<file path="config.mk">
export PLATFORM = asap7
export DESIGN_NAME = rx_port
export DESIGN_NICKNAME = d
export VERILOG_FILES = /design/src/rtl/switch_defs.sv /design/src/rtl/rx_fifo.sv /design/src/rtl/rx_port.sv
export SDC_FILE = /design/constraint.sdc
export NUM_CORES = 1
export LEC_CHECK = 0
export BUFFER_PORTS_ARGS = -buffer_cell BUFx4_ASAP7_75t_R
export CAP_MARGIN = 20
export CORE_UTILIZATION = 35
export CORNER = TC
export DETAILED_ROUTE_END_ITERATION = 8
export HOLD_SLACK_MARGIN = 10.0
export PLACE_DENSITY = 0.63
export SKIP_LAST_GASP = 1
export SYNTH_ARGS = -nofsm -noshare
export SYNTH_HDL_FRONTEND = slang
export SYNTH_SLANG_ARGS = --single-unit
</file>
<file path="constraint.sdc">
# times in ps, capacitances in fF
create_clock -name clk -period 375 [get_ports clk]
set_input_delay 56.25 -clock clk [delete_from_list [all_inputs] [get_ports clk]]
set_output_delay 56.25 -clock clk [all_outputs]
set_load 3 [all_outputs]
</file>
<file path="src/rtl/switch_defs.sv">
// Shared switch-fabric definitions: port count, packet format and common widths.
`ifndef NUM_PORTS
`define NUM_PORTS 4
`endif

package switch_defs;

    localparam int unsigned PTR_W      = 2;
    localparam int unsigned DROP_CNT_W = 16;

    typedef struct packed {
        logic [7:0]            data;
        logic [`NUM_PORTS-1:0] target;
    } packet_t;

endpackage

</file>
<file path="src/rtl/rx_fifo.sv">
// Packet FIFO with synchronous write and a combinational view of the head entry.
module rx_fifo
    import switch_defs::*;
#(
    parameter int unsigned DEPTH = 4
) (
    input  logic                   clk,
    input  logic                   rst_n,
    input  logic                   push,
    input  logic                   pop,
    input  packet_t                din,
    output packet_t                head,
    output logic                   empty,
    output logic                   full,
    output logic [$clog2(DEPTH):0] count
);

    localparam int unsigned AW = $clog2(DEPTH);
    localparam logic [AW:0] DEPTH_C = (AW + 1)'(DEPTH);

    if (DEPTH < 2 || (DEPTH & (DEPTH - 1)) != 0) begin : g_bad_depth
        $error("rx_fifo DEPTH must be a power of 2 and at least 2");
    end

    packet_t       mem [DEPTH];
    logic [AW-1:0] wr_ptr;
    logic [AW-1:0] rd_ptr;
    logic [AW:0]   cnt;

    always_ff @(posedge clk or negedge rst_n) begin
        if (!rst_n) begin
            wr_ptr <= '0;
            rd_ptr <= '0;
            cnt    <= '0;
        end else begin
            if (push) wr_ptr <= wr_ptr + 1'b1;
            if (pop)  rd_ptr <= rd_ptr + 1'b1;
            case ({push, pop})
                2'b10:   cnt <= cnt + 1'b1;
                2'b01:   cnt <= cnt - 1'b1;
                default: cnt <= cnt;
            endcase
        end
    end

    // Storage needs no reset: the head is only observed while count is non-zero.
    always_ff @(posedge clk) begin
        if (push) mem[wr_ptr] <= din;
    end

    assign head  = mem[rd_ptr];
    assign empty = (cnt == '0);
    assign full  = (cnt == DEPTH_C);
    assign count = cnt;

endmodule

</file>
<file path="src/rtl/rx_port.sv">
// Per-port receive buffer and multicast grant collector.
// Optional self-target filtering at enqueue is enabled by RX_PORT_FILTER_SELF_EN.
module rx_port
    import switch_defs::*;
#(
    parameter int unsigned PORT_ID = 0,
    parameter int unsigned DEPTH   = 4
) (
    input  logic                  clk,
    input  logic                  rst_n,
    input  packet_t               pkt_in,
    input  logic                  valid_in,
    output logic                  ready_out,
    input  logic [`NUM_PORTS-1:0] grants_in,
    output packet_t               pkt_out,
    output logic                  valid_out,
    output logic [DROP_CNT_W-1:0] drop_cnt
);

    localparam int unsigned CW = $clog2(DEPTH) + 1;
    localparam logic [CW-1:0] DEPTH_C = CW'(DEPTH);

    if (PORT_ID >= `NUM_PORTS) begin : g_bad_port_id
        $error("rx_port PORT_ID must be below NUM_PORTS");
    end

    logic [`NUM_PORTS-1:0] eff_tgt;
    logic [`NUM_PORTS-1:0] served;
    logic [`NUM_PORTS-1:0] pending;
    packet_t               din;
    packet_t               head;
    logic                  empty;
    logic                  full;
    logic [CW-1:0]         count;
    logic                  accept;
    logic                  push;
    logic                  pop;
    logic                  done;

`ifdef RX_PORT_FILTER_SELF_EN
    localparam logic [`NUM_PORTS-1:0] SELF_MASK = (`NUM_PORTS)'(1) << PORT_ID;
    assign eff_tgt = pkt_in.target & ~SELF_MASK;
`else
    assign eff_tgt = pkt_in.target;
`endif

    always_comb begin
        din        = pkt_in;
        din.target = eff_tgt;
    end

    assign ready_out = (count < DEPTH_C);
    assign accept    = valid_in && ready_out;
    assign push      = accept && (|eff_tgt) && !full;

    assign pending   = head.target & ~served;
    assign valid_out = !empty && (|pending);
    assign done      = ~|(pending & ~grants_in);
    assign pop       = valid_out && done;

    always_comb begin
        pkt_out = '0;
        if (valid_out) begin
            pkt_out        = head;
            pkt_out.target = pending;
        end
    end

    // Grants outside the pending set are masked so stale or spurious grants never stick.
    always_ff @(posedge clk or negedge rst_n) begin
        if (!rst_n) begin
            served <= '0;
        end else if (pop) begin
            served <= '0;
        end else if (valid_out) begin
            served <= served | (grants_in & pending);
        end
    end

    always_ff @(posedge clk or negedge rst_n) begin
        if (!rst_n) begin
            drop_cnt <= '0;
        end else if (accept && !(|eff_tgt) && !(&drop_cnt)) begin
            drop_cnt <= drop_cnt + 1'b1;
        end
    end

    rx_fifo #(
        .DEPTH(DEPTH)
    ) u_fifo (
        .clk  (clk),
        .rst_n(rst_n),
        .push (push),
        .pop  (pop),
        .din  (din),
        .head (head),
        .empty(empty),
        .full (full),
        .count(count)
    );

endmodule

</file>
; ---- Word-level counts from Yosys, hierarchy flattened
; Memories as Yosys holds them, arrays and structs flattened.
; Cells that the tools add are included.
[word_totals]
out_inout_bits = 30
mem_count = 1
latchBits = 0
mem_bits_ro = 0
regBits = 27
elab_cells = 46
input_bits = 19
ramBits = 48
[memory_table]
columns = name, words, word_bits, read_ports, rd_clocked_by_memory_dff, write_ports, line
row1 = u_fifo.mem, 4, 12, 1, 0, 1, rx_fifo.sv:25  ; packet_t mem [DEPTH];
[classes]
muxes = 6
div_mod_pow = 0
mul = 0
eq_ne = 3
bitwise_logic = 6
shift = 0
n_lt_le_gt_ge = 1
addsub = 5
reduce_logical = 19
[op_table]
columns = cell, n
row1 = $add A16 B1 Y16 const B, 1
row2 = $reduce_and A16 Y1, 1
row3 = $and A4 B4 Y4, 3
row4 = $mux W12, 1
row5 = $reduce_or A4 Y1, 3
row6 = $mux W4, 2
row7 = $not A4 Y4, 2
row8 = $logic_and A1 B1 Y1, 7
row9 = $pmux W3 S2, 1
row10 = $logic_not A1 Y1, 5
row11 = $add A2 B1 Y2 const B, 2
row12 = $or A4 B4 Y4, 1
row13 = $reduce_bool A2 Y1, 2
row14 = $add A3 B1 Y3 const B, 1
row15 = $eq A3 B3 Y1 const B, 1
row16 = $logic_not A3 Y1, 1
row17 = $lt A3 B3 Y1 const B, 1
row18 = $sub A3 B1 Y3 const B, 1
row19 = $eq A2 B1 Y1 const B, 1
row20 = $eq A2 B2 Y1 const B, 1
row21 = $mux W1, 2

; ---- Longest topological paths before layout
; Gate-level depths: netlist (run 1).
[logic_depth]
depth_word = 8
ltp_mapped = 9

; ---- Modules after synthesis
; From an unflattened synthesis (run 1), not the netlist that was laid out.
[hier_totals]
hier_cells = 414
area_unflattened_um2 = 55.010
[modules_own_cells]
columns = mod, cells_per_inst, seq_area_each_um2, area_each_um2, instances
row1 = rx_fifo, 286, 16.650, 37.908, 1
row2 = rx_port, 128, 7.582, 17.102, 1

; ---- Worst setup path after synthesis (run 1)
; No wires, ideal clock.
[synth_timing]
kind = register to output
start = register u_fifo.rd_ptr[1]
end = output pkt_out[10] (netlist name)
path_buffers = 2
required_ps = 318.8
stages_incl_launch_ff = 9
setup_slack_ps = 30.6
arrival_time_ps = 288.2
cell_sequence = DFFASRHQNx1 -> INVx2 -> BUFx2 -> AND2x2 -> AO22x1 -> OR4x1 -> BUFx2 -> AND2x4 -> OA21x2
[synth_rtl]
columns = item, line
row1 = start: declaration, rx_fifo.sv:27  ; logic [AW-1:0] rd_ptr;
row2 = start signal: assignment, rx_fifo.sv:37  ; if (pop) rd_ptr <= rd_ptr + 1'b1;
row3 = end: declaration, rx_port.sv:15  ; output packet_t pkt_out,

==> key figures, run 1 <==
Yosys
  – Syn_area_per_cell: 0.131 um2
  – Share of the yosys chip area belonging to registers: 0.424
  – Cell with the most instances after synthesis: INVx1
  – Post-synth ARST share: 0.360
  – Post-Syn Area: 57.2 um2
  – Ranking of synthesized cells by area: DFFHQNx1, DFFASRHQNx1, AO21x1
  – Ys Warns: 1
  – Top cells by count, synth: INVx1, AO21x1, NOR2x1
  – Post-synthesis cell type count: 37
  – Register bit total from synthesis: 75
  – Cells after synthesis: between 400 and 500
  – Ys flop type: DFFHQNx1
  – Post-synth top area share: 0.245
  – Synth area leader: DFFHQNx1

Floorplanning
  – Die X: 14.8 um
  – Die area: about 220 um2
  – Core area: about 160 um2
  – Initial Util: 0.353
  – # IOs: 49
  – # rows: 47
  – Die Y: roughly 15 um

STA
  – Slew Viols, Final: 0
  – RSZ-0062 raised after global routing: true
  – Max_slew headroom: 0.688
  – Final setup vio count: 9
  – Final hold slack: between 10 and 15 ps
  – FMAX: about 2400 MHz
  – Worst slew pin tran: approximately 100 ps
  – Skew final: 4.63 ps
  – Final min period: around 420 ps
  – Final hold violation count: 0
  – Slack of the critical path: -43.1 ps
  – Fin crit share: 1.11

Clock network
  – Clk slew on worst S/H paths: 26 ps
  – Clk buf depth: 2
  – Clock tree from TritonCTS: done
  – Cts bufs inserted: 9
  – Max H-tree Level: 3
  – CTS sink cnt: 75
  – Root Driver: BUFx4
  – Clock Latency Late Sink: approximately 65 ps

Final layout
  – # diodes: 0
  – Share of layout cells above drive strength 1: 0.331
  – Final non-filler cell total: roughly 620
  – Synthesis-to-layout area growth: 21.0%
  – Final nets: 539
  – Filler instances: between 800 and 900
  – Fin util: 0.428
  – Final Instance Area: ~69 um2

Placed design
  – Routability cong.: between 0.5 and 0.6
  – IO buf count: 48
  – Hpwl dp: roughly 770 um
  – Post-place instance area: roughly 65 um2
  – Cell total after placement: 590

Worst setup path
  – Worst EP required: between 300 and 400 ps
  – WS Path Type: reg -> out
  – Crit start category: flop
  – CP Data Arrival Time: 362 ps
  – Max FO, Critical Path: 8
  – CP endpoint kind: output port

Global routing
  – Largest net degree at the start of global routing: 34
  – Vias in the first global route: approximately 3,600
  – First-pass GRT wire length: 1760 um
  – Congestion Overflow GR: 0
  – Tot GR Track Use: 0.0638

Status
  – Run status: finished with violations
  – Failing checks: setup timing

Power
  – Leakage: ~56 nW
  – VDD IR max: 5.24 mV
  – P per Cell Area: 24,400 nW/um2
  – Tot Pwr: ~1.7 mW

Routing
  – Via density: ~6.3
  – Antenna Nets Post-Route: 0
  – Initial DRC count: 76
  – Vias: between 3,000 and 4,000
  – Initial DRT Pass Iterations: 4
  – Wire per inst: roughly 1.8 um
  – Residual DRC count: 0
  – DRT Wirelength: approximately 1100 um

Run
  – Number of max-cap violations: 0

Worst hold path
  – Hold Path Class: in -> async
[final timing paths]
| check | startpoint | end | slack, ps | cells after the start |
|---|---|---|---|---|
| worst min-delay path | rst_n | drop_cnt[3]$_DFFE_PN0P_ | 13 | 2 |
| worst max register to register | u_fifo.rd_ptr[0]$_DFFE_PN0P_ | u_fifo.rd_ptr[0]$_DFFE_PN0P_ | 29 | 8 |
| max in group asynchronous | rst_n | served[0]$_DFFE_PN0P_ | 338 | 2 |
| worst min register to register | drop_cnt[14]$_DFFE_PN0P_ | drop_cnt[14]$_DFFE_PN0P_ | 62 | 1 |
| worst max-delay path | u_fifo.rd_ptr[0]$_DFFE_PN0P_ | pkt_out[6] | -43 | 8 |
| min in group clk | pkt_in[10] | u_fifo.mem[1][10]$_DFFE_PP_ | 20 | 2 |
[placed cells by master (no fill, tap or decap), types with 6 or more instances in the layout]
cell type    Yosys  layout
AND2x2          27      27
AND3x1          12      12
AND4x1           7       7
AO21x1          54      54
AOI22x1          8       8
BUFx3            0      19
BUFx4            0      48
BUFx6f           1      11
DFFASRHQNx1     27      27
DFFHQNx1        48      48
INVx1           55      55
NAND2x1         27      26
NOR2x1          52      52
OA211x2         16      16
OA21x2          23      23
OR3x1            8       8
OR4x1            6       6
TIEHIx1          1      27
XNOR2x2          8       8
[per-layer routing]
layer	GRT usage	up-vias	routed length [um]
M7	0	-	0
M6	0	0	0
M5	0.0204	0	33
M4	0.0271	33	94
M3	0.121	172	522
M2	0.144	2133	452
M1	-	1590	-
[area by class of cell]
class	count	area [um2]	share of cell area
Inverter	56	2.46	0.0356
Timing Repair Buffer	70	7.32	0.106
Clock buffer	13	2.20	0.0318
Clock inverter	3	0.539	0.00780
Tap cell	94	2.74	0.0396
Sequential cell	75	24.2	0.350
Tie cell	27	1.18	0.0171
Multi-Input combinational cell	281	28.5	0.412
[critical path: stages (launching register included)]
cell         delay, ps
DFFASRHQNx1         78
BUFx6f              32
NAND2x2              9
OA21x2              20
AO22x2              29
OR4x1               54
AND2x4              33
OA21x2              21
BUFx6f              18
[power breakdown]
| group | switching [mW] | total, mW | internal (mW) |
|---|---|---|---|
| Combinational | 0.442 | 0.972 | 0.530 |
| Clock | 0.0940 | 0.218 | 0.124 |
| Sequential | 0.0920 | 0.497 | 0.405 |
[per-stage QoR]
stage                     setup slack (ps)  setup TNS [ps]
after CTS                            -43.6            -369
after floorplan                       30.6               0
final                                -43.1            -362
after detailed placement              31.5               0
after global placement                36.5               0
after global routing                 -54.6            -465
[what timing repair did]
item,CTS,global route
endpoints found under the setup margin,9,9
gates resized for setup,27,0
hold buffers,1,0
cloned,3,0
pin swaps,7,1
setup buffers,9,0
endpoints found under the hold margin,27,0
[kinds of logic after synthesis]
family / synth area share
other: 0.000765
XOR/XNOR: 0.0344
AND/OR/NAND/NOR: 0.235
flip-flops: 0.424
AO/OA/AOI/OAI: 0.224
buffers and inverters: 0.0816
[flip-flops by register name (all words and copies together) (netlist names)]
name	count
drop_cnt	16
u_fifo.count	3
u_fifo.mem	48
u_fifo.rd_ptr	2
served	4
u_fifo.wr_ptr	2
(Power assumes the default switching activity.)
==> run 2: changes to the inputs <==
--- a/config.mk
+++ b/config.mk
@@ -7,11 +7,11 @@
 export LEC_CHECK = 0
 export BUFFER_PORTS_ARGS = -buffer_cell BUFx4_ASAP7_75t_R
 export CAP_MARGIN = 20
-export CORE_UTILIZATION = 35
+export CORE_UTILIZATION = 40
 export CORNER = TC
 export DETAILED_ROUTE_END_ITERATION = 8
 export HOLD_SLACK_MARGIN = 10.0
-export PLACE_DENSITY = 0.63
+export PLACE_DENSITY = 0.69
 export SKIP_LAST_GASP = 1
 export SYNTH_ARGS = -nofsm -noshare
 export SYNTH_HDL_FRONTEND = slang
==> constraint.sdc (replaced) <==
# times in ps, capacitances in fF
create_clock -name clk -period 375 [get_ports clk]
set_input_delay 75 -clock clk [delete_from_list [all_inputs] [get_ports clk]]
set_output_delay 75 -clock clk [all_outputs]
set_load 3 [all_outputs]
==> key figures, run 2 (synthesis results as in run 1) <==
Routing
  – Wire per inst: 1.73 um (-3.0%)
  – Residual DRC count: 0 (unchanged)
  – Initial DRT Pass Iterations: 4 (unchanged)
  – DRT Wirelength: 1060 um (-3.4%)
  – Initial DRC count: 45 (-41%)
  – Wl on M2: 444 um (-1.8%)
  – M3 wire len: 514 um (-1.5%)
  – Vias: 3,958 (+0.76%)
  – Via density: 6.43 (+1.3%)
  – Antenna Nets Post-Route: 0 (unchanged)
  – M4 wire len: 66 um (-30%)

Worst setup path
  – CP Data Arrival Time: 356 ps (-6 ps)
  – WS Path Type: reg -> out
  – Worst EP required: 300 ps (-19 ps)
  – Crit path cell chain: BUFx6f > NAND2x1 > OA21x2 > AO22x2 > OR4x1 > AND2x4 > OA21x2 > BUFx6f
  – Critical path's slowest cell: DFFASRHQNx1
  – Max FO, Critical Path: 8 (unchanged)
  – Worst path max stage delay: 77 ps (about the same)
  – Crit start category: flop
  – CP endpoint kind: output port

STA
  – Max_slew headroom: 0.684 (-0.00399)
  – Worst slew pin tran: 101 ps (+1.28 ps)
  – FMAX: 2320 MHz (-3.0%)
  – Final hold violation count: 0 (unchanged)
  – Final min period: 431 ps (+12.8 ps)
  – Fin crit share: 1.15 (+0.0341)
  – Skew final: 4.85 ps (+0.213 ps)
  – Final hold slack: 16.9 ps (+3.84 ps)
  – RSZ-0062 raised after global routing: true
  – Slack of the critical path: -55.9 ps (-12.8 ps)
  – Final setup vio count: 9 (unchanged)
  – Slew Viols, Final: 0 (unchanged)

Placed design
  – IO buf count: 48 (unchanged)
  – Hpwl dp: 731 um (-5.6%)
  – Place WS: 13.9 ps (-17.6 ps)
  – Routability cong.: 0.529 (-0.69%)

Worst hold path
  – Hold Path Class: in -> async

Final layout
  – Share of layout cells above drive strength 1: 0.338 (+0.00631)
  – Most common cell after layout, fill and taps aside: INVx1
  – Synthesis-to-layout area growth: 20.6%
  – Largest regs: u_fifo.mem x48, drop_cnt x16, served x4
  – Final nets: 544 (+0.93%)
  – Most flops, register: u_fifo.mem
  – # diodes: 0 (unchanged)
  – Commonest non-fill, non-tap cells in the layout: INVx1, AO21x1, NOR2x1
  – Max reg flops: 48 (unchanged)

Global routing
  – Congestion Overflow GR: 0 (unchanged)
  – First-pass GRT wire length: 1720 um (-2.0%)
  – Largest net degree at the start of global routing: 34 (unchanged)
  – Tot GR Track Use: 0.0692 (+0.00542)
  – Vias in the first global route: 3,627 (-0.27%)

Run
  – Number of max-cap violations: 0 (unchanged)

Floorplanning
  – Die X: 14.0 um (-5.6%)
  – Die Y: 14.0 um (-5.6%)
  – Initial Util: 0.414 (+0.0610)
  – # rows: 43 (-8.5%)
  – Die area: 195 um2 (-11%)
  – Core area: 138 um2 (-15%)
  – # IOs: 49 (unchanged)

Status
  – Failing checks: setup timing
  – Run status: finished with violations

Clock network
  – Cts bufs inserted: 9 (unchanged)
  – Clk buf depth: 2 (unchanged)
  – CTS sink cnt: 75 (unchanged)
  – Clk slew on worst S/H paths: 26 ps (about the same)
  – Max H-tree Level: 3 (unchanged)
  – Root Driver: BUFx4
  – Clock tree from TritonCTS: done
  – Clock Latency Late Sink: 65 ps (about the same)

Power
  – P per Cell Area: 24,200 nW/um2 (-0.83%)
  – Leakage: 55.7 nW (+0.20%)
  – VDD IR max: 7.14 mV (+36%)
run 2: cell types whose count changed in the layout (fill, tap and decap cells not counted), sizes merged:
cell  change
INV       +2
BUF       +3
run 2: final cells by class:
| type | count | area [um2] |
|---|---|---|
| Clock buffer | 11 | 1.56 |
| Timing Repair Buffer | 75 | 7.89 |
| Tie cell | 27 | 1.18 |
| Sequential cell | 75 | 24.2 |
| Tap cell | 86 | 2.51 |
| Multi-Input combinational cell | 281 | 28.4 |
| Clock inverter | 5 | 0.685 |
| Inverter | 56 | 2.46 |
| Fill cell | 726 | 69.0 |
run 2: worst paths after layout:
kind / startpoint / to / slack, ps / cells after the start
worst max-delay path: u_fifo.rd_ptr[0]$_DFFE_PN0P_ / pkt_out[4] / -56 / 8
worst min-delay path: rst_n / drop_cnt[13]$_DFFE_PN0P_ / 17 / 1
worst max register to register: u_fifo.rd_ptr[0]$_DFFE_PN0P_ / u_fifo.rd_ptr[0]$_DFFE_PN0P_ / 16 / 9
worst min register to register: drop_cnt[14]$_DFFE_PN0P_ / drop_cnt[14]$_DFFE_PN0P_ / 61 / 1
max in group asynchronous: rst_n / drop_cnt[1]$_DFFE_PN0P_ / 334 / 1
min in group clk: pkt_in[4] / u_fifo.mem[1][4]$_DFFE_PP_ / 38 / 2
run 2: through the flow:
stage	utilization	power [mW]	std cells	cell area [um2]	setup TNS (ps)
floorplan	-	1.23	462	58.3	0
global route	0.500	1.73	616	68.9	-585
finish	0.500	1.67	616	68.9	-465
CTS	0.497	1.66	611	68.5	-468
global placement	0.469	1.38	583	64.6	0
detailed placement	0.469	1.39	583	64.6	0
run 2: repair_timing:
item	4_1_cts	5_1_grt
resized for setup	27	0
endpoints found under the setup margin	9	13
cloned	3	0
pin swaps	2	3
setup buffers	9	5
hold buffers	0	0
run 2: worst max-delay path, delay by kind of cell (launching register included):
| kind | cells | cell delay, ps |
|---|---|---|
| buf+inv | 2 | 50 |
| simple gates | 3 | 91 |
| compound gates | 3 | 69 |
| flops | 1 | 77 |
run 2: per-layer routing:
metal,up-vias,share of wire,track usage
M5,0,0.035,0.0285
M2,2163,0.42,0.157
M7,-,0,0
M1,1599,-,-
M6,0,0,0
M3,158,0.48,0.134
M4,38,0.062,0.0206
run 2: report_power, final:
group	leakage, nW	switching (mW)	internal, mW
Sequential	15.6	0.0879	0.405
Combinational	37.4	0.449	0.545
Clock	2.67	0.0932	0.0884
==> run 3: changes to the inputs <==
--- a/config.mk
+++ b/config.mk
@@ -15,4 +15,6 @@
 export SKIP_LAST_GASP = 1
 export SYNTH_ARGS = -nofsm -noshare
 export SYNTH_HDL_FRONTEND = slang
+export SYNTH_HIERARCHICAL = 1
+export SYNTH_MINIMUM_KEEP_SIZE = 0
 export SYNTH_SLANG_ARGS = --single-unit
==> key figures, run 3 <==
Status
  – Run status: finished with violations
  – Failing checks: setup timing

STA
  – Worst slew pin tran: 88.7 ps (-12.4 ps)
  – Fin Setup TNS: -857 ps (-392 ps)
  – Fin crit share: 1.21 (+0.0631)
  – Final setup vio count: 16 (+7)
  – Final hold violation count: 0 (unchanged)
  – Skew final: 4.49 ps (-0.352 ps)
  – Slack of the critical path: -79.6 ps (-23.7 ps)
  – Slew Viols, Final: 0 (unchanged)
  – RSZ-0062 raised after global routing: true
  – FMAX: 2200 MHz (-5.2%)
  – Final min period: 455 ps (+23.7 ps)
  – Max_slew headroom: 0.723 (+0.0388)

Power
  – Int Power: 1.09 mW (+4.6%)
  – Switch Pwr: 586 uW (-7.0%)
  – VDD IR max: 8.31 mV (+16%)
  – Combinational power share: 0.583 (-0.013)
  – Clk network pwr share: 0.111 (+0.002)
  – P per Cell Area: 24,900 nW/um2 (+3.1%)
  – Reg power frac: 0.306 (+0.011)
  – Leakage: 54.8 nW (-1.7%)
  – Switching Share: 0.351 (-0.0272)

Global routing
  – Largest net degree at the start of global routing: 28 (-18%)
  – Tot GR Track Use: 0.0649 (-0.00433)
  – Congestion Overflow GR: 0 (unchanged)
  – M2 Use GR: 0.146 (-0.0104)
  – First-pass GRT wire length: 1600 um (-7.1%)
  – GRT busiest layer: M2
  – Vias in the first global route: 3,458 (-4.7%)
  – M4 Use GR: 0.0166 (-0.00398)
  – M3 usage: 0.127 (-0.00715)

Yosys
  – Post-synthesis cell type count: 30 (-19%)
  – Register bit total from synthesis: 75 (unchanged)
  – Share of the yosys chip area belonging to registers: 0.440 (+0.0166)
  – Syn_area_per_cell: 0.133 um2 (+1.3%)
  – Cell with the most instances after synthesis: NOR2x1
  – Ys Warns: 33 (+32)
  – Ys flop type: DFFHQNx1
  – Post-Syn Area: 55.0 um2 (-3.8%)
  – Top cells by count, synth: NOR2x1, INVx1, DFFHQNx1
  – Post-synth top area share: 0.254 (+0.00960)
  – Synth area leader: DFFHQNx1
  – Cells after synthesis: 414 (-5.0%)
  – Ranking of synthesized cells by area: DFFHQNx1, DFFASRHQNx1, NOR2x1
  – Post-synth ARST share: 0.360 (unchanged)

Floorplanning
  – Initial Util: 0.406 (-0.00826)
  – Die area: 188 um2 (-3.2%)
  – Die X: 13.7 um (-1.6%)
  – Core area: 135 um2 (-1.8%)
  – Die Y: 13.7 um (-1.6%)
  – # IOs: 49 (unchanged)
  – # rows: 43 (unchanged)

Run
  – Number of max-cap violations: 0 (unchanged)

Final layout
  – Reg area: 24.2 um2 (unchanged)
  – Final nets: 527 (-3.1%)
  – Fin util: 0.495 (-0.00474)
  – Max reg flops: 48 (unchanged)
  – Synthesis-to-layout area growth: 21.9%
  – Footprint of the multi-input gates: 25.7 um2 (-9.7%)
  – Final non-filler cell total: 599 (-2.8%)
  – # diodes: 0 (unchanged)
  – Share of layout cells above drive strength 1: 0.345 (+0.00729)
  – Largest regs: u_fifo/mem x48, drop_cnt x16, served x4
  – Most flops, register: u_fifo/mem
  – Commonest non-fill, non-tap cells in the layout: NOR2x1, INVx1, DFFHQNx1
  – Most common cell after layout, fill and taps aside: NOR2x1
  – Filler instances: 717 (-1.2%)

Placed design
  – Cell total after placement: 571 (-2.1%)
  – Hpwl dp: 681 um (-6.9%)
  – IO buf count: 48 (unchanged)
  – Routability cong.: 0.532 (+0.57%)
  – Place WS: -22.6 ps (-36.5 ps)

Worst setup path
  – WS Path Type: reg -> out
  – Worst EP required: 300 ps (about the same)
  – CP Data Arrival Time: 380 ps (+24 ps)
  – Max FO, Critical Path: 8 (unchanged)
  – R2R cell count: 12 (+3)
  – CP endpoint kind: output port
  – Crit start category: flop

Clock network
  – Max H-tree Level: 3 (unchanged)
  – Cts bufs inserted: 9 (unchanged)
  – Root Driver: BUFx4
  – Clk buf depth: 2 (unchanged)
  – Clock Latency Late Sink: 64 ps (about the same)
  – CTS sink cnt: 75 (unchanged)
  – Clock tree from TritonCTS: done
  – Hold Buf Count CTS: 0 (unchanged)
  – Clk slew on worst S/H paths: 25 ps (about the same)

Worst hold path
  – Hold Path Class: in -> async

Routing
  – Residual DRC count: 0 (unchanged)
  – Vias: 3,626 (-8.4%)
  – Initial DRC count: 62 (+38%)
  – Wire per inst: 1.61 um (-6.9%)
  – Antenna Nets Post-Route: 0 (unchanged)
  – Via density: 6.05 (-5.8%)
  – DRT Wirelength: 963 um (-9.5%)
  – Initial DRT Pass Iterations: 4 (unchanged)
-- run 3: cell count changes after synthesis, sizes merged, moves of 5 or more --
| cell | before | now |
|---|---|---|
| OA21 | 23 | 7 |
| AND4 | 7 | 2 |
| AO21 | 54 | 73 |
| AOI22 | 8 | 0 |
| AND2 | 28 | 12 |
| NAND2 | 28 | 19 |
| NOR2 | 52 | 74 |
| OR4 | 6 | 11 |
| XNOR2 | 11 | 16 |
-- run 3: metrics by stage --
stage	cell area, um2	total power [mW]	hold WS [ps]
after global routing	67.1	1.74	13.9
final	67.1	1.67	16.1
after floorplan	56.9	1.21	53.8
after detailed placement	63.0	1.39	61.5
after global placement	63.0	1.38	59.3
after CTS	66.9	1.67	16.7
-- run 3: power by group through the flow --
stage / logic, mW / clock network, mW / registers (mW)
global placement: 0.862 / 0 / 0.519
finish: 0.974 / 0.186 / 0.512
global route: 1.02 / 0.197 / 0.519
detailed placement: 0.866 / 0 / 0.521
CTS: 0.971 / 0.189 / 0.512
floorplan: 0.697 / 0 / 0.513
-- run 3: path summary, 6_finish.rpt --
| kind | from | endpoint | slack [ps] |
|---|---|---|---|
| hold / removal | rst_n | drop_cnt[3]$_DFFE_PN0P_ | 16 |
| setup reg to reg | u_fifo/rd_ptr[0]$_DFFE_PN0P_ | u_fifo/count[1]$_DFFE_PN0P_ | -17 |
| hold reg to reg | drop_cnt[15]$_DFFE_PN0P_ | drop_cnt[15]$_DFFE_PN0P_ | 61 |
| setup / recovery | u_fifo/rd_ptr[0]$_DFFE_PN0P_ | pkt_out[6] | -80 |
| max in group asynchronous | rst_n | u_fifo/rd_ptr[0]$_DFFE_PN0P_ | 333 |
| min in group clk | pkt_in[7] | u_fifo/mem[1][7]$_DFFE_PP_ | 39 |
-- run 3: worst max-delay path, stage by stage (launching register included) --
cell and delay [ps]:
DFFASRHQNx1 75, BUFx6f 28, NAND2x1 9, OA211x2 36
AO21x1 27, NAND2x1 18, AND4x1 38, NOR2x1 18
BUFx6f 28, AND2x4 21, BUFx6f 17
-- run 3: layout make-up --
cell class	instances	share of cell area
clock buffers	12	0.0250
clock inverters	4	0.00957
well taps	86	0.0374
flip-flops and latches	75	0.361
repair buffers	80	0.128
multi-input cells	257	0.383
inverters	58	0.0385
tie cells	27	0.0176
-- run 3: routing by layer --
layer	vias to the layer above	wire length [um]
M6	0	0
M4	49	59
M1	1485	-
M2	1940	396
M7	-	0
M3	152	461
M5	0	45
-- run 3: cells by family after synthesis --
family,count (synthesis),share of synthesized area
and+or+nand+nor,141,0.229
buffers and inverters,80,0.101
xor gates and xnor gates,16,0.0474
other,2,0.00159
DFF,75,0.440
AOI/OAI and AO/OA,100,0.181
-- run 3: repair_timing --
| item | 4_1_cts | 5_1_grt |
|---|---|---|
| setup buffers | 9 | 3 |
| hold endpoints to repair | 0 | 0 |
| cloned | 2 | 0 |
| pin swaps | 17 | 19 |
| gates resized for setup | 27 | 1 |
| endpoints found under the setup margin | 16 | 17 |
